`config.mk`:
```
export PLATFORM = asap7
export DESIGN_NAME = power_spectrum_feeder
export DESIGN_NICKNAME = d
export VERILOG_FILES = /design/src/rtl/mfcc_pkg.sv /design/src/rtl/power_spectrum_feeder_power_sq.sv /design/src/rtl/power_spectrum_feeder.sv
export SDC_FILE = /design/constraint.sdc
export NUM_CORES = 1
export LEC_CHECK = 0
export BUFFER_PORTS_ARGS = -buffer_cell BUFx3_ASAP7_75t_R
export CAP_MARGIN = 25
export CORE_MARGIN = 1
export CORE_UTILIZATION = 45
export CORNER = TC
export DETAILED_ROUTE_END_ITERATION = 16
export GPL_ROUTABILITY_DRIVEN = 0
export PLACE_DENSITY_LB_ADDON = 0.1
export REMOVE_ABC_BUFFERS = 1
export SLEW_MARGIN = 30
export SYNTH_ARGS = -nofsm -noshare
export SYNTH_HDL_FRONTEND = slang
export SYNTH_SLANG_ARGS = --single-unit
```
`constraint.sdc`:
```
# times in ps, capacitances in fF
create_clock -name clk -period 915 [get_ports clk]
set_clock_uncertainty 10 [all_clocks]
set_input_delay 228.75 -clock clk [delete_from_list [all_inputs] [get_ports clk]]
set_output_delay 228.75 -clock clk [all_outputs]
set_load 10 [all_outputs]
```
`src/rtl/mfcc_pkg.sv`:
```
// Shared MFCC front-end definitions: FFT framing constants, feeder FSM states
// and a saturation helper used by the power path.
package mfcc_pkg;

  localparam int NFFT       = 512;
  localparam int NRFFT      = NFFT / 2 + 1;
  localparam int NRFFT_LOG2 = $clog2(NRFFT);

  typedef enum logic [1:0] {
    COLLECT  = 2'd0,
    DRAIN    = 2'd1,
    START    = 2'd2,
    WAIT_MEL = 2'd3
  } feeder_state_e;

  // Clamp v to the largest unsigned value representable in w bits (w < 64).
  function automatic logic [63:0] sat_to_width(input logic [63:0] v, input int w);
    logic [63:0] lim;
    lim = (64'd1 << w) - 64'd1;
    return (v > lim) ? lim : v;
  endfunction

endpackage

```
`src/rtl/power_spectrum_feeder_power_sq.sv`:
```
// Two-stage |X|^2 pipeline: squares in S1, sum/shift/saturate into the
// registered spectrum write in S2. Valid/pointer ride alongside; no stall.
module power_sq #(
  parameter int FFT_WIDTH    = 16,
  parameter int OUTPUT_WIDTH = 32,
  parameter int PS_SHIFT     = 0,
  parameter int PTR_W        = 9
) (
  input  logic                        clk,
  input  logic                        rst_n,
  input  logic                        vld_i,
  input  logic [PTR_W-1:0]            ptr_i,
  input  logic signed [FFT_WIDTH-1:0] re_i,
  input  logic signed [FFT_WIDTH-1:0] im_i,
  output logic                        pend_o,
  output logic                        vld_o,
  output logic [PTR_W-1:0]            ptr_o,
  output logic [OUTPUT_WIDTH-1:0]     data_o
);
  import mfcc_pkg::*;

  localparam int STAGES = 2;
  localparam int PW     = 2 * FFT_WIDTH;
  localparam int SW     = PW + 1;

  logic [STAGES:1]         vld_pipe_q;
  logic [PTR_W-1:0]        ptr1_q, ptr2_q;
  logic [PW-1:0]           re_sq_q, im_sq_q;
  logic [OUTPUT_WIDTH-1:0] data_q, data_d;

  logic signed [PW-1:0] re_sq, im_sq;
  logic [SW-1:0]        sum, shifted;
  logic [63:0]          sat64;

  assign re_sq = re_i * re_i;
  assign im_sq = im_i * im_i;

  // Squares are never negative, so the sum fits one extra bit unsigned.
  assign sum     = {1'b0, re_sq_q} + {1'b0, im_sq_q};
  assign shifted = sum >> PS_SHIFT;
  assign sat64   = sat_to_width(64'(shifted), OUTPUT_WIDTH);
  assign data_d  = sat64[OUTPUT_WIDTH-1:0];

  always_ff @(posedge clk) begin
    if (!rst_n) begin
      vld_pipe_q <= '0;
      ptr1_q     <= '0;
      ptr2_q     <= '0;
      re_sq_q    <= '0;
      im_sq_q    <= '0;
      data_q     <= '0;
    end else begin
      vld_pipe_q <= {vld_pipe_q[STAGES-1:1], vld_i};
      ptr1_q     <= ptr_i;
      re_sq_q    <= re_sq;
      im_sq_q    <= im_sq;
      ptr2_q     <= ptr1_q;
      data_q     <= data_d;
    end
  end

  assign pend_o = vld_pipe_q[1];
  assign vld_o  = vld_pipe_q[STAGES];
  assign ptr_o  = ptr2_q;
  assign data_o = data_q;

endmodule

```
`src/rtl/power_spectrum_feeder.sv`:
```
// Producer for the Mel filterbank spectrum load: streams FFT bins through the
// power pipeline into spectrum memory, kicks the filterbank, waits for done.
module power_spectrum_feeder #(
  parameter int NFFT         = 512,
  parameter int NRFFT        = NFFT / 2 + 1,
  parameter int NRFFT_LOG2   = $clog2(NRFFT),
  parameter int FFT_WIDTH    = 16,
  parameter int OUTPUT_WIDTH = 32,
  parameter int PS_SHIFT     = 0,
  parameter int MEL_TIMEOUT  = 4096
) (
  input  logic                        clk,
  input  logic                        rst_n,
  input  logic                        fft_valid_i,
  output logic                        fft_ready_o,
  input  logic signed [FFT_WIDTH-1:0] fft_real_i,
  input  logic signed [FFT_WIDTH-1:0] fft_imag_i,
  input  logic                        fft_last_i,
  output logic                        ps_valid_o,
  output logic [NRFFT_LOG2-1:0]       ps_ptr_o,
  output logic [OUTPUT_WIDTH-1:0]     ps_data_o,
  output logic                        mel_start_o,
  input  logic                        mel_done_i,
  output logic                        busy_o,
  output logic                        frame_err_o,
  output logic                        timeout_o
);
  import mfcc_pkg::*;

  localparam int TMO_W = $clog2(MEL_TIMEOUT + 1);

  feeder_state_e state_q, state_d;
  logic [NRFFT_LOG2-1:0]       k_q, k_d;
  logic [TMO_W-1:0]            tmo_q, tmo_d;
  logic                        err_q, err_d;
  logic                        tflag_q, tflag_d;
  logic                        done_q;

  logic                        in_vld_q;
  logic [NRFFT_LOG2-1:0]       in_ptr_q;
  logic signed [FFT_WIDTH-1:0] in_re_q, in_im_q;

  logic accept, last_bin, done_rise, pend;

  assign accept    = fft_valid_i && (state_q == COLLECT);
  assign last_bin  = (k_q == NRFFT_LOG2'(NRFFT - 1));
  assign done_rise = mel_done_i && !done_q;

  always_comb begin
    state_d = state_q;
    k_d     = k_q;
    tmo_d   = tmo_q;
    err_d   = err_q;
    tflag_d = tflag_q;
    unique case (state_q)
      COLLECT: begin
        if (accept) begin
          // The bin counter owns framing; fft_last_i is only cross-checked.
          if (fft_last_i != last_bin) err_d = 1'b1;
          if (last_bin) begin
            k_d     = '0;
            state_d = DRAIN;
          end else begin
            k_d = k_q + NRFFT_LOG2'(1);
          end
        end
      end
      DRAIN: begin
        // Last write is on the output this cycle or already gone.
        if (!in_vld_q && !pend) state_d = START;
      end
      START: begin
        tmo_d   = '0;
        state_d = WAIT_MEL;
      end
      WAIT_MEL: begin
        if (done_rise) begin
          state_d = COLLECT;
        end else if (tmo_q == TMO_W'(MEL_TIMEOUT - 1)) begin
          tflag_d = 1'b1;
          state_d = COLLECT;
        end else begin
          tmo_d = tmo_q + TMO_W'(1);
        end
      end
      default: state_d = COLLECT;
    endcase
  end

  always_ff @(posedge clk) begin
    if (!rst_n) begin
      state_q  <= COLLECT;
      k_q      <= '0;
      tmo_q    <= '0;
      err_q    <= 1'b0;
      tflag_q  <= 1'b0;
      done_q   <= 1'b0;
      in_vld_q <= 1'b0;
      in_ptr_q <= '0;
      in_re_q  <= '0;
      in_im_q  <= '0;
    end else begin
      state_q  <= state_d;
      k_q      <= k_d;
      tmo_q    <= tmo_d;
      err_q    <= err_d;
      tflag_q  <= tflag_d;
      done_q   <= mel_done_i;
      in_vld_q <= accept;
      if (accept) begin
        in_ptr_q <= k_q;
        in_re_q  <= fft_real_i;
        in_im_q  <= fft_imag_i;
      end
    end
  end

  power_sq #(
    .FFT_WIDTH    (FFT_WIDTH),
    .OUTPUT_WIDTH (OUTPUT_WIDTH),
    .PS_SHIFT     (PS_SHIFT),
    .PTR_W        (NRFFT_LOG2)
  ) u_power_sq (
    .clk    (clk),
    .rst_n  (rst_n),
    .vld_i  (in_vld_q),
    .ptr_i  (in_ptr_q),
    .re_i   (in_re_q),
    .im_i   (in_im_q),
    .pend_o (pend),
    .vld_o  (ps_valid_o),
    .ptr_o  (ps_ptr_o),
    .data_o (ps_data_o)
  );

  assign fft_ready_o = (state_q == COLLECT);
  assign mel_start_o = (state_q == START);
  assign busy_o      = !((state_q == COLLECT) && (k_q == '0));
  assign frame_err_o = err_q;
  assign timeout_o   = tflag_q;

endmodule

```
`asap7_excerpts/config.mk`:
```
# Some lines of asap7/config.mk
# The design's config.mk overrides what is set with ?=.
export DONT_USE_CELLS          = *x1p*_ASAP7* *xp*_ASAP7*
export DONT_USE_CELLS          += SDF* ICG*
export IO_PLACER_H             ?= M4
export IO_PLACER_V             ?= M5
export MIN_ROUTING_LAYER       ?= M2
export MIN_CLK_ROUTING_LAYER   ?= M4
export MAX_ROUTING_LAYER       ?= M7
```
`asap7_excerpts/tech.lef`:
```
# Some lines of asap7/lef/asap7_tech_1x_201209.lef
LAYER M2
  TYPE ROUTING ;
  DIRECTION HORIZONTAL ;
  WIDTH 0.018 ;
  PITCH 0.045 0.036 ;
END M2
LAYER M3
  TYPE ROUTING ;
  DIRECTION VERTICAL ;
  PITCH 0.036 ;
  WIDTH 0.018 ;
END M3
LAYER M4
  TYPE ROUTING ;
  DIRECTION HORIZONTAL ;
  PITCH 0.048 ;
  WIDTH 0.024 ;
END M4
LAYER M5
  TYPE ROUTING ;
  DIRECTION VERTICAL ;
  PITCH 0.048 ;
  WIDTH 0.024 ;
END M5
LAYER M6
  TYPE ROUTING ;
  DIRECTION HORIZONTAL ;
  PITCH 0.064 ;
  WIDTH 0.032 ;
END M6
LAYER M7
  TYPE ROUTING ;
  DIRECTION VERTICAL ;
  PITCH 0.064 ;
  WIDTH 0.032 ;
  TYPE ROUTING ;
  DIRECTION VERTICAL ;
END M7
# Some lines of asap7/lef/asap7sc7p5t_28_R_1x_220121a.lef
SITE asap7sc7p5t
  CLASS CORE ;
  SIZE 0.054 BY 0.270 ;
END asap7sc7p5t
```
`asap7_excerpts/setRC.tcl`:
```
# Some lines of asap7/setRC.tcl
# Resistance in kohm and capacitance in fF, per um of wire. Final timing uses extracted values instead.
set_layer_rc -layer M2 -resistance 4.62311E-02 -capacitance 1.84542E-01
set_layer_rc -layer M3 -resistance 3.63251E-02 -capacitance 1.53955E-01
set_layer_rc -layer M4 -resistance 2.03083E-02 -capacitance 1.89434E-01
set_layer_rc -layer M5 -resistance 1.93005E-02 -capacitance 1.71593E-01
set_layer_rc -layer M6 -resistance 1.18619E-02 -capacitance 1.76146E-01
set_layer_rc -layer M7 -resistance 1.25311E-02 -capacitance 1.47030E-01
set_wire_rc -signal -resistance 3.23151E-02 -capacitance 1.73323E-01
set_wire_rc -clock -resistance 5.13971E-02 -capacitance 1.44549E-01
```
`asap7_excerpts/cells.lib`:
```
/* An excerpt, not the whole library; the values are those that the flow read. It holds, for a
   selection of cell families, the type with the most total area after synthesis (run 1). It also
   covers part of the worst setup path after layout (run 1). Delay tables are given for some arcs of
   that path. All files have the units and conditions of the first. Other cells, attributes and
   tables are omitted. */
/* asap7/lib/NLDM/asap7sc7p5t_INVBUF_RVT_TT_nldm_220122.lib.gz */
library (asap7sc7p5t_INVBUF_RVT_TT_nldm_211120) {
  delay_model : table_lookup;
  capacitive_load_unit (1,ff);
  leakage_power_unit : "1pW";
  time_unit : "1ps";
  voltage_unit : "1V";
  nom_temperature : 25;
  nom_voltage : 0.7;
  operating_conditions (PVT_0P7V_25C) {
    process : 1;
    temperature : 25;
    voltage : 0.7;
  }
  cell (INVx1_ASAP7_75t_R) {
    area : 0.04374;
    leakage_power () {
      value : 51.1588;
    }
    pin (Y) {
      direction : output;
      function : "!A";
      max_capacitance : 46.08;
    }
    pin (A) {
      direction : input;
      capacitance : 0.619928;
      rise_capacitance : 0.619928;
      fall_capacitance : 0.619647;
    }
  }
}
/* asap7/lib/NLDM/asap7sc7p5t_OA_RVT_TT_nldm_211120.lib.gz */
library (asap7sc7p5t_OA_RVT_TT_nldm_211120) {
  lu_table_template (delay_template_7x7_x1) {
    variable_1 : input_net_transition;
    variable_2 : total_output_net_capacitance;
  }
  cell (OA21x2_ASAP7_75t_R) {
    area : 0.10206;
    pin (Y) {
      direction : output;
      function : "(A1 * B) + (A2 * B)";
      max_capacitance : 92.16;
      timing () {
        related_pin : "A2";
        timing_sense : positive_unate;
        timing_type : combinational;
        cell_fall (delay_template_7x7_x1) {
          index_1 ("5, 10, 20, 40, 80, 160, 320");
          index_2 ("1.44, 2.88, 5.76, 11.52, 23.04, 46.08, 92.16");
          values ( \
            "23.7496, 27.2029, 32.9431, 43.0255, 62.0723, 99.6304, 174.522", \
            "25.1128, 28.5773, 34.3032, 44.415, 63.4473, 101.005, 175.893", \
            "28.2634, 31.7266, 37.4671, 47.5623, 66.6215, 104.268, 179.098", \
            "34.282, 37.7652, 43.53, 53.5663, 72.6427, 110.264, 185.039", \
            "42.9291, 46.6267, 52.5942, 62.9456, 82.053, 119.585, 194.456", \
            "55.0393, 59.0121, 65.3016, 75.7632, 95.0174, 132.842, 207.39", \
            "71.4792, 75.9554, 82.7653, 93.5677, 112.82, 150.28, 225.441" \
          );
        }
      }
    }
    pin (A1) {
      direction : input;
      capacitance : 0.554684;
      rise_capacitance : 0.547145;
      fall_capacitance : 0.554684;
    }
    pin (A2) {
      direction : input;
      capacitance : 0.584891;
      rise_capacitance : 0.583924;
      fall_capacitance : 0.584891;
    }
    pin (B) {
      direction : input;
      capacitance : 0.572654;
      rise_capacitance : 0.572654;
      fall_capacitance : 0.565111;
    }
  }
}
/* asap7/lib/NLDM/asap7sc7p5t_SEQ_RVT_TT_nldm_220123.lib */
library (asap7sc7p5t_SEQ_RVT_TT_nldm_220123) {
  lu_table_template (delay_template_7x7) {
    variable_1 : input_net_transition;
    variable_2 : total_output_net_capacitance;
  }
  cell (DFFHQNx1_ASAP7_75t_R) {
    area : 0.2916;
    leakage_power () {
      value : 229.737;
    }
    pin (QN) {
      direction : output;
      function : "IQN";
      max_capacitance : 46.08;
    }
    pin (CLK) {
      direction : input;
      capacitance : 0.474736;
      rise_capacitance : 0.474467;
      fall_capacitance : 0.474736;
    }
    pin (D) {
      direction : input;
      capacitance : 0.558822;
      rise_capacitance : 0.558822;
      fall_capacitance : 0.555706;
    }
    ff (IQN,IQNN) {
      clocked_on : "CLK";
      next_state : "!D";
    }
  }
  cell (DFFHQNx2_ASAP7_75t_R) {
    area : 0.30618;
    pin (QN) {
      direction : output;
      function : "IQN";
      max_capacitance : 92.16;
      timing () {
        related_pin : "CLK";
        timing_sense : non_unate;
        timing_type : rising_edge;
        cell_fall (delay_template_7x7) {
          index_1 ("5, 10, 20, 40, 80, 160, 320");
          index_2 ("1.44, 2.88, 5.76, 11.52, 23.04, 46.08, 92.16");
          values ( \
            "56.9558, 62.9899, 72.3888, 86.116, 108.148, 147.468, 223.07", \
            "58.7106, 64.7409, 74.138, 87.8668, 109.908, 149.25, 224.819", \
            "62.0202, 68.0518, 77.445, 91.1746, 113.219, 152.559, 228.128", \
            "67.6857, 73.7106, 83.1076, 96.8401, 118.874, 158.205, 233.794", \
            "75.4957, 81.5261, 90.9239, 104.661, 126.75, 166.058, 241.624", \
            "85.8979, 91.923, 101.313, 115.049, 137.086, 176.45, 252.002", \
            "99.8237, 105.834, 115.222, 128.96, 151.034, 190.395, 266.077" \
          );
        }
      }
    }
    pin (CLK) {
      direction : input;
      capacitance : 0.474859;
      rise_capacitance : 0.474859;
      fall_capacitance : 0.474516;
    }
    pin (D) {
      direction : input;
      capacitance : 0.559029;
      rise_capacitance : 0.559029;
      fall_capacitance : 0.555874;
    }
    ff (IQN,IQNN) {
      clocked_on : "CLK";
      next_state : "!D";
    }
  }
}
/* asap7/lib/NLDM/asap7sc7p5t_SIMPLE_RVT_TT_nldm_211120.lib.gz */
library (asap7sc7p5t_SIMPLE_RVT_TT_nldm_211120) {
  lu_table_template (delay_template_7x7_x1) {
    variable_1 : input_net_transition;
    variable_2 : total_output_net_capacitance;
  }
  cell (FAx1_ASAP7_75t_R) {
    area : 0.20412;
    leakage_power () {
      value : 212.189;
    }
    pin (CON) {
      direction : output;
      function : "(!A * !B) + (!A * !CI) + (!B * !CI)";
      max_capacitance : 46.08;
    }
    pin (SN) {
      direction : output;
      function : "(A * B * !CI) + (A * !B * CI) + (!A * B * CI) + (!A * !B * !CI)";
      max_capacitance : 46.08;
      timing () {
        related_pin : "B";
        timing_sense : non_unate;
        timing_type : combinational;
        cell_fall (delay_template_7x7_x1) {
          index_1 ("5, 10, 20, 40, 80, 160, 320");
          index_2 ("0.72, 1.44, 2.88, 5.76, 11.52, 23.04, 46.08");
          values ( \
            "36.9205, 50.6579, 77.52, 131.066, 237.31, 449.432, 874.429", \
            "38.1933, 51.9429, 78.9884, 132.571, 238.872, 450.841, 876.014", \
            "41.1513, 55.1038, 82.0591, 135.794, 242.384, 454.345, 879.263", \
            "47.3629, 61.1132, 88.0844, 141.621, 248.016, 460.581, 885.519", \
            "58.2256, 73.4846, 101.631, 154.981, 261.204, 473.669, 898.669", \
            "73.1688, 91.3901, 123.849, 180.847, 286.859, 498.827, 925.256", \
            "93.7996, 116.304, 155.698, 223.472, 338.522, 551.384, 973.823" \
          );
        }
      }
    }
    pin (A) {
      direction : input;
      capacitance : 1.82696;
      rise_capacitance : 1.82329;
      fall_capacitance : 1.82696;
    }
    pin (B) {
      direction : input;
      capacitance : 1.99671;
      rise_capacitance : 1.99586;
      fall_capacitance : 1.99671;
    }
    pin (CI) {
      direction : input;
      capacitance : 1.49446;
      rise_capacitance : 1.4923;
      fall_capacitance : 1.49446;
    }
  }
  cell (XNOR2x2_ASAP7_75t_R) {
    area : 0.16038;
    leakage_power () {
      value : 236.537;
    }
    pin (Y) {
      direction : output;
      function : "(A * B) + (!A * !B)";
      max_capacitance : 92.16;
    }
    pin (A) {
      direction : input;
      capacitance : 0.972655;
      rise_capacitance : 0.968393;
      fall_capacitance : 0.972655;
    }
    pin (B) {
      direction : input;
      capacitance : 0.940348;
      rise_capacitance : 0.940348;
      fall_capacitance : 0.83577;
    }
  }
}
```
Use of the excerpt's cells after synthesis (run 1).
Instances and area: FAx1 (number 325, total area 66.339 µm²); DFFHQNx1 (number 183, total area 53.363 µm²); XNOR2x2 (number 275, total area 44.104 µm²); INVx1 (number 617, total area 26.988 µm²); OA21x2 (number 98, total area 10.002 µm²); types not in the excerpt (37) (number 1421, total area 149.124 µm²); total (number 2919, total area 349.920 µm²).

Slew, load and delay along the final worst setup path (run 1). Extracted parasitics: loads include the wires, and delays are computed at the effective capacitance, not at the whole load.

Kind: reg-to-reg. Clock arrival at the launching flip-flop: 81.8 ps.

Arc by arc: DFFHQNx2 (timing arc CLK to QN, transitions rise to fall, input wire delay 0.0 ps, slew at the input 16.5 ps, fanout 3, load 3.87 fF, cell delay 70.0 ps, arrival at the output 151.8 ps); BUFx6f (timing arc A to Y, transitions fall to fall, input wire delay 0.3 ps, slew at the input 34.8 ps, fanout 3, load 2.36 fF, cell delay 25.2 ps, arrival at the output 177.3 ps); BUFx3 (timing arc A to Y, transitions fall to fall, input wire delay 0.3 ps, slew at the input 8.3 ps, fanout 7, load 7.56 fF, cell delay 25.2 ps, arrival at the output 202.8 ps); NOR2x1 (timing arc A to Y, transitions fall to rise, input wire delay 1.6 ps, slew at the input 23.4 ps, fanout 3, load 2.89 fF, cell delay 23.2 ps, arrival at the output 227.6 ps); XNOR2x2 (timing arc A to Y, transitions rise to fall, input wire delay 0.2 ps, slew at the input 31.0 ps, fanout 2, load 2.02 fF, cell delay 42.5 ps, arrival at the output 270.3 ps); XOR2x2 (timing arc A to Y, transitions fall to rise, input wire delay 0.2 ps, slew at the input 14.3 ps, fanout 1, load 2.12 fF, cell delay 36.9 ps, arrival at the output 307.4 ps); FAx1 (timing arc B to SN, transitions rise to fall, input wire delay 0.2 ps, slew at the input 16.0 ps, fanout 2, load 1.69 fF, cell delay 58.2 ps, arrival at the output 365.8 ps); AND2x2 (timing arc A to Y, transitions fall to fall, input wire delay 0.2 ps, slew at the input 56.5 ps, fanout 1, load 1.66 fF, cell delay 36.6 ps, arrival at the output 402.6 ps); FAx1 (timing arc CI to CON, transitions fall to rise, input wire delay 0.2 ps, slew at the input 12.2 ps, fanout 1, load 0.90 fF, cell delay 22.2 ps, arrival at the output 425.0 ps); FAx1 (timing arc CON to SN, transitions rise to fall, input wire delay 0.0 ps, slew at the input 36.5 ps, fanout 1, load 0.78 fF, cell delay 17.9 ps, arrival at the output 442.9 ps); INVx1 (timing arc A to Y, transitions fall to rise, input wire delay 0.1 ps, slew at the input 28.3 ps, fanout 1, load 1.88 fF, cell delay 19.5 ps, arrival at the output 462.4 ps); FAx1 (timing arc A to SN, transitions rise to fall, input wire delay 0.1 ps, slew at the input 23.8 ps, fanout 1, load 0.72 fF, cell delay 43.0 ps, arrival at the output 505.6 ps); (+2 left out); MAJx2 (timing arc C to Y, transitions fall to fall, input wire delay 0.2 ps, slew at the input 100.0 ps, fanout 1, load 1.36 fF, cell delay 47.1 ps, arrival at the output 663.6 ps); MAJx2 (timing arc C to Y, transitions fall to fall, input wire delay 0.2 ps, slew at the input 13.3 ps, fanout 2, load 1.62 fF, cell delay 30.1 ps, arrival at the output 693.9 ps); OA21x2 (timing arc A2 to Y, transitions fall to fall, input wire delay 0.0 ps, slew at the input 14.6 ps, fanout 2, load 2.50 fF, cell delay 28.9 ps, arrival at the output 722.8 ps); OAI21x1 (timing arc A1 to Y, transitions fall to rise, input wire delay 0.6 ps, slew at the input 15.5 ps, fanout 3, load 2.33 fF, cell delay 20.0 ps, arrival at the output 743.4 ps); AO221x1 (timing arc B1 to Y, transitions rise to rise, input wire delay 0.4 ps, slew at the input 28.4 ps, fanout 1, load 0.84 fF, cell delay 30.6 ps, arrival at the output 774.4 ps); AO21x1 (timing arc A1 to Y, transitions rise to rise, input wire delay 0.1 ps, slew at the input 14.4 ps, fanout 3, load 2.67 fF, cell delay 27.2 ps, arrival at the output 801.7 ps); AO21x2 (timing arc A1 to Y, transitions rise to rise, input wire delay 0.3 ps, slew at the input 28.1 ps, fanout 2, load 2.40 fF, cell delay 27.6 ps, arrival at the output 829.5 ps); AOI21x1 (timing arc A1 to Y, transitions rise to fall, input wire delay 0.2 ps, slew at the input 16.4 ps, fanout 2, load 2.37 fF, cell delay 16.4 ps, arrival at the output 846.2 ps); OA221x2 (timing arc C to Y, transitions fall to fall, input wire delay 0.2 ps, slew at the input 21.3 ps, fanout 1, load 1.08 fF, cell delay 29.5 ps, arrival at the output 875.9 ps); AOI211x1 (timing arc B to Y, transitions fall to rise, input wire delay 0.1 ps, slew at the input 12.8 ps, fanout 2, load 1.68 fF, cell delay 20.6 ps, arrival at the output 896.6 ps); XNOR2x2 (timing arc A to Y, transitions rise to fall, input wire delay 0.1 ps, slew at the input 37.8 ps, fanout 1, load 0.60 fF, cell delay 40.6 ps, arrival at the output 937.3 ps); AND2x2 (timing arc B to Y, transitions fall to fall, input wire delay 0.0 ps, slew at the input 9.5 ps, fanout 1, load 0.59 fF, cell delay 18.7 ps, arrival at the output 956.0 ps).

Arrival time: 956.0 ps. Required time: 983.2 ps. Setup slack: 27.2 ps.

==> results of run 1 <==
-- kinds of logic (layout without fill, tap and decap cells) --
group | count (synthesis) | in the layout | synth area share [%]
compound gates | 297 | 297 | 9.74
xor+xnor | 435 | 435 | 19.9
fa+ha+maj | 491 | 491 | 25.2
buf+inv | 744 | 902 | 10.4
flops | 183 | 183 | 15.3
other cells | 1 | 1 | 0.0125
simple gates | 768 | 768 | 19.5
-- area by class of cell --
cell class,instances,area [µm²]
Sequential cell,183,53.5
Tap cell,256,7.46
Clock inverter,14,4.68
Multi-Input combinational cell,1991,260
Fill cell,4156,383
Inverter,617,27.0
Tie cell,1,0.0437
Timing Repair Buffer,253,24.2
Clock buffer,18,5.74
-- metal layers --
layer  share of wire, %  vias up  GRT usage [%]
M4                  5.4       81           1.84
M2                   41    13100           22.3
M7                    0        -              0
M5                  1.4        2           1.56
M3                   52      654           19.8
M1                    -     8425              -
M6                    0        2              0
-- sequential cells by signal (all words and copies together) (netlist names) --
| register | cells |
|---|---|
| u_power_sq.ptr1_q | 9 |
| u_power_sq.vld_pipe_q | 2 |
| state_q | 2 |
| in_ptr_q | 9 |
| in_re_q | 16 |
| k_q | 9 |
| tmo_q | 13 |
| u_power_sq.ptr_o | 9 |
| in_im_q | 16 |
| done_q | 1 |
| u_power_sq.data_o | 32 |
| u_power_sq.re_sq_q | 31 |
| timeout_o | 1 |
| u_power_sq.im_sq_q | 31 |
| in_vld_q | 1 |
| frame_err_o | 1 |
-- path summary, 6_finish.rpt --
| path | cells after the start | endpoint | from |
|---|---|---|---|
| min reg2reg | 1 | u_power_sq.ptr_o[7]$_SDFF_PN0_ | u_power_sq.ptr1_q[7]$_SDFF_PN0_ |
| max | 24 | u_power_sq.re_sq_q[29]$_SDFF_PN0_ | in_re_q[2]$_SDFFE_PN0P_ |
| min | 1 | u_power_sq.ptr_o[7]$_SDFF_PN0_ | u_power_sq.ptr1_q[7]$_SDFF_PN0_ |
| max reg2reg | 24 | u_power_sq.re_sq_q[29]$_SDFF_PN0_ | in_re_q[2]$_SDFFE_PN0P_ |
-- power groups by stage --
stage	Clock [W]	Sequential, W	Combinational, W
after detailed placement	0	0.000382	0.00156
after global placement	0	0.000382	0.00155
after CTS	0.000293	0.000374	0.00158
final	0.000288	0.000373	0.00161
after global routing	0.000302	0.000376	0.00169
after floorplan	0	0.000394	0.00136
-- layout by cell type (no fill, tap or decap), types with 5 or more instances in the layout --
cell type,instances
OR3x1,41
OA211x2,43
BUFx16f,17
BUFx6f,28
AO22x1,5
FAx1,325
AND4x1,16
INVx1,615
AOI211x1,9
BUFx3,223
AOI21x1,17
DFFHQNx1,175
NOR2x1,283
DFFHQNx2,8
OA22x2,11
AND2x2,149
OA21x2,98
OR4x1,15
AO21x1,51
XNOR2x2,275
NAND2x1,82
XOR2x2,159
OAI21x1,27
AO221x1,11
AND3x1,45
MAJx2,166
OR2x2,125
-- critical path, delay by kind of cell (launching register included) --
family / cells / cell delay, ps
fa+ha+maj: 6 / 310
compound gates: 8 / 201
xor+xnor: 3 / 120
buf+inv: 4 / 90
simple gates: 3 / 79
flops: 1 / 70
-- metrics by stage --
| step | total power [W] | std cells |
|---|---|---|
| global placement | 0.00193 | 3243 |
| detailed placement | 0.00194 | 3243 |
| floorplan | 0.00175 | 2792 |
| global route | 0.00237 | 3333 |
| CTS | 0.00225 | 3285 |
| finish | 0.00227 | 3333 |
-- timing repair --
action	in CTS	in global routing
setup buffers	10	44
endpoints found under the hold margin	0	0
resized for setup	3	12
pin swaps	16	40
hold buffers	0	0
endpoints found under the setup margin	5	15
==> results.yml, run 1 <==
power:
  switching_share_pct: 42.9
  p_sw_w: 0.000975
  intPower_w: 0.00130
  peakVddDrop_mv: 2.66
  leakage_nw: 347
  power_frac_seq_pct: 16.4
  powerDensity_nw_per_um2: 5930
  clockPowerShare_pct: 12.7
  combPwrFrac_pct: 70.9
logic_synthesis:
  ys_seq_area_share_pct: 15.3
  ys.flop_type: "DFFHQNx1"
  avgSynthCellArea_um2: 0.120
  synth_seq_cells: 183
  synthArstFlopShare_pct: 0
  syn-cell-area_um2: 350
  yosysTopAreaCellShare_pct: 19.0
  synth_common_cells: "INVx1, FAx1, NOR2x1"
  synthCells: 2919
  synth_top_area_cell: "FAx1"
  yosys_warnings: 1
  synth_most_common_cell: "INVx1"
  synth_cell_types: 42
  synthTopCellsByArea: "FAx1, DFFHQNx1, XNOR2x2"
clocking:
  clockRootBuffer: "BUFx8"
  cts.path.max_buffers: 2
  cts_tree: "built"
  cts_made_buffers: 17
  cts_sinks: 183
  htree_levels: 4
  clk_pin_slew_worst_paths_ps: 18
  insertion_delay_ps: 88
route:
  postRouteAntennaNets: 0
  routedWlPerCell_um: 2.02
  wl_m4_um: 365
  via_per_inst: 6.67
  wl_m2_um: 2760
  wl_m3_um: 3510
  drt_wl_total_um: 6730
  routed-via-count: 22200
  first_iter_violations: 410
  drc: 0
  first_pass_iters: 4
critical_path:
  path_common_cell: "FAx1"
  required_ps: 983
  cp-end-kind: "flop"
  start_kind: "flop"
  cp_max_fo: 7
  cp_slowest_cell: "FAx1"
  r2r_setup_slack_ps: 27
  path_cells: "BUFx6f -> BUFx3 -> NOR2x1 -> XNOR2x2 -> XOR2x2 -> FAx1 -> AND2x2 -> FAx1 -> INVx1 -> FAx1 -> INVx1 -> FAx1 -> MAJx2 -> MAJx2 -> OA21x2 -> OAI21x1 -> AO221x1 -> AO21x1 -> AO21x2 -> AOI21x1 -> OA221x2 -> AOI211x1 -> XNOR2x2 -> AND2x2"
  slowest_delay_ps: 91
  cp.arrival_ps: 956
  crit_type: "flop to flop"
timing:
  finalCriticalPeriod_ps: 888
  maxSlewHeadroom_pct: 38.2
  whs_ps: 32.0
  finalCritPeriodShare_pct: 97.0
  worstMarginPinSlew_ps: 198
  fmaxAchievable_mhz: 1130
  slew_viol_final: 0
  finalSetupViolCount: 0
  fin_ws_ps: 27.2
  hold_viol_final: 0
  finalSetupTns_ps: 0
placed_design:
  pre_cts_ws_ps: -37.1
  placed_cell_area_um2: 366
  numPortBuffers: 83
  dp_hpwl_um: 5520
global_route:
  grt_pass1_vias: 21900
  grt_use_total_pct: 9.40
  overflow: 0
  grt_pass1_wl_um: 10900
  grt_max_degree: 75
status:
  status: "finished, final reports clean"
flow_run:
  maxCapViolCount: 0
floorplan:
  coreArea_um2: 766
  die_h_um: 29.9
  fp-row-count: 102
  die_area_um2: 893
  io_pins: 84
  die_w_um: 29.9
  start_util_pct: 45.7
cells_and_area:
  fin_util_pct: 50.0
  drive_above_1_share_pct: 43.5
  area_delta_synth_final_pct: 9.43
  post-route-cell-area_um2: 383
  diodes: 0
  nets: 3426
hold_path:
  hp-class: "flop to flop"
Power figures use the tool's default switching activity.
==> run 2, diff against run 1 <==
--- a/config.mk
+++ b/config.mk
@@ -8,7 +8,7 @@
 export BUFFER_PORTS_ARGS = -buffer_cell BUFx3_ASAP7_75t_R
 export CAP_MARGIN = 25
 export CORE_MARGIN = 1
-export CORE_UTILIZATION = 45
+export CORE_UTILIZATION = 55
 export CORNER = TC
 export DETAILED_ROUTE_END_ITERATION = 16
 export GPL_ROUTABILITY_DRIVEN = 0
==> run 2 against run 1 <==
Effect of this change: via count increased by 0.86%; flip-flop and latch count unchanged; global-route usage increased by 1.4 points; cell count decreased by 0.45%; sequential share of layout area about the same; setup slack got worse by 3.6 ps; total power increased by 0.28%; core utilization increased by 10 points; fmax decreased by 0.40%; combinational power about the same; first-iteration DRC count decreased by 4.1%; worst hold slack improved by 1.0 ps; critical endpoint is now u_power_sq.re_sq_q[28]$_SDFF_PN0_.
==> results.yml, run 2 (synthesis results as in run 1) <==
route:
  drc: 0
  via_per_inst: 6.76
  postRouteAntennaNets: 0
  first_iter_violations: 393
  routedWlPerCell_um: 1.93
  drt_wl_total_um: 6400
  routed-via-count: 22400
  first_pass_iters: 4
cells_and_area:
  area_delta_synth_final_pct: 9.07
  post-route-cell-area_um2: 382
  largest_register_ffs: 32
  n_fill_cell: 3370
  nets: 3434
  stdcell_count: 3318
  drive_above_1_share_pct: 43.7
  final_cell_mix: "INVx1, FAx1, NOR2x1"
  diodes: 0
  layout_commonest_cell: "INVx1"
critical_path:
  cp.arrival_ps: 951
  cp-end-kind: "flop"
  crit_type: "flop to flop"
  cp_max_fo: 7
  required_ps: 974
  start_kind: "flop"
clocking:
  insertion_delay_ps: 88
  cts_made_buffers: 17
  clockRootBuffer: "BUFx8"
  htree_levels: 4
  cts_sinks: 183
  cts_tree: "built"
  clk_pin_slew_worst_paths_ps: 17
  cts.path.max_buffers: 2
global_route:
  grt_pass1_wl_um: 10600
  grt_pass1_vias: 22000
  overflow: 0
  grt_max_degree: 74
  grt_use_total_pct: 10.8
timing:
  hold_viol_final: 0
  worstMarginPinSlew_ps: 184
  slew_viol_final: 0
  finalSetupViolCount: 0
  finalCriticalPeriod_ps: 891
  rsz0062_at_grt: "yes"
  maxSlewHeadroom_pct: 42.6
  fmaxAchievable_mhz: 1120
  finalCritPeriodShare_pct: 97.4
floorplan:
  die_area_um2: 741
  fp-row-count: 93
  coreArea_um2: 632
  io_pins: 84
  die_h_um: 27.2
  start_util_pct: 55.4
  die_w_um: 27.2
power:
  combPwrFrac_pct: 71.5
  p_sw_w: 0.000975
  powerDensity_nw_per_um2: 5970
  leakage_nw: 348
  intPower_w: 0.00130
  clockPowerShare_pct: 12.2
  power_frac_seq_pct: 16.3
  peakVddDrop_mv: 2.83
  switching_share_pct: 42.8
placed_design:
  dp_hpwl_um: 5250
  numPortBuffers: 83
  placed_cells: 3219
  placed_cell_area_um2: 366
flow_run:
  maxCapViolCount: 0
status:
  status: "finished, final reports clean"
hold_path:
  hp-class: "flop to flop"
[run 2: cell count changes in the layout (fill, tap and decap cells not counted), sizes merged]
cell,delta
BUF,+7
INV,+6
CKINVDC,-5
[run 2: layout make-up]
| class | count | area, µm² | share of cell area (%) |
|---|---|---|---|
| multi-input combinational | 1991 | 260 | 68.2 |
| sequential | 183 | 53.5 | 14.0 |
| inverter | 617 | 27.0 | 7.09 |
| timing repair buffer | 261 | 24.9 | 6.52 |
| tap | 233 | 6.79 | 1.78 |
| clock buffer | 17 | 5.31 | 1.39 |
| clock inverter | 15 | 3.78 | 0.989 |
| tie | 1 | 0.0437 | 0.0115 |
[run 2: critical path, stage by stage, from the launching register on]
cell,delay (ps)
DFFHQNx1,65
BUFx3,32
BUFx3,28
NOR2x1,25
XNOR2x2,46
XOR2x2,42
XNOR2x2,40
FAx1,44
INVx1,20
FAx1,42
INVx1,19
FAx1,42
INVx1,20
FAx1,78
OA22x2,44
AND2x4,20
OAI21x1,13
AO31x2,30
NAND2x2,16
AOI221x1,23
OA21x2,35
OA31x2,31
MAJx2,33
MAJx2,28
XNOR2x2,28
AND2x2,19
[run 2: stage by stage]
| stage | total power (W) | hold WS, ps | setup slack, ps | setup TNS (ps) | util (%) |
|---|---|---|---|---|---|
| 6_report | 0.00228 | 33.0 | 23.6 | 0 | 60.4 |
| 5_1_grt | 0.00237 | 36.6 | -9.46 | -24.5 | 60.4 |
| 4_1_cts | 0.00223 | 32.8 | 0.259 | 0 | 59.5 |
| 3_5_place_dp | 0.00193 | 39.3 | -41.7 | -117 | 57.9 |
| 3_3_place_gp | 0.00193 | 39.0 | -22.1 | -46.9 | 57.9 |
| 2_1_floorplan | 0.00175 | 38.9 | -157 | -1695 | - |
[run 2: layer usage]
metal | GRT usage (%) | vias to the layer above | wire [µm]
M4 | 1.88 | 80 | 412
M2 | 25.4 | 13100 | 2480
M1 | - | 8439 | -
M6 | 0 | 0 | 0
M3 | 23.3 | 834 | 3420
M7 | 0 | - | 0
M5 | 1.77 | 0 | 90
[run 2: final timing paths]
kind	slack, ps	startpoint	cells after the start	end
setup / recovery	24	in_re_q[8]$_SDFFE_PN0P_	25	u_power_sq.re_sq_q[28]$_SDFF_PN0_
hold / removal	33	u_power_sq.ptr1_q[7]$_SDFF_PN0_	1	u_power_sq.ptr_o[7]$_SDFF_PN0_
setup reg to reg	24	in_re_q[8]$_SDFFE_PN0P_	25	u_power_sq.re_sq_q[28]$_SDFF_PN0_
hold reg to reg	33	u_power_sq.ptr1_q[7]$_SDFF_PN0_	1	u_power_sq.ptr_o[7]$_SDFF_PN0_
[run 2: power groups by stage]
stage | logic, W | clock network [W] | registers [W]
2_1_floorplan | 0.00136 | 0 | 0.000394
3_3_place_gp | 0.00155 | 0 | 0.000380
3_5_place_dp | 0.00155 | 0 | 0.000381
4_1_cts | 0.00158 | 0.000281 | 0.000373
5_1_grt | 0.00171 | 0.000288 | 0.000375
6_report | 0.00163 | 0.000277 | 0.000372
[run 2: timing repair]
| item | 4_1_cts | 5_1_grt |
|---|---|---|
| hold buffers | 0 | 0 |
| setup buffers | 14 | 50 |
| resized for setup | 4 | 17 |
| setup endpoints to repair | 9 | 13 |
| pin swaps | 16 | 49 |
| cloned | 0 | 0 |
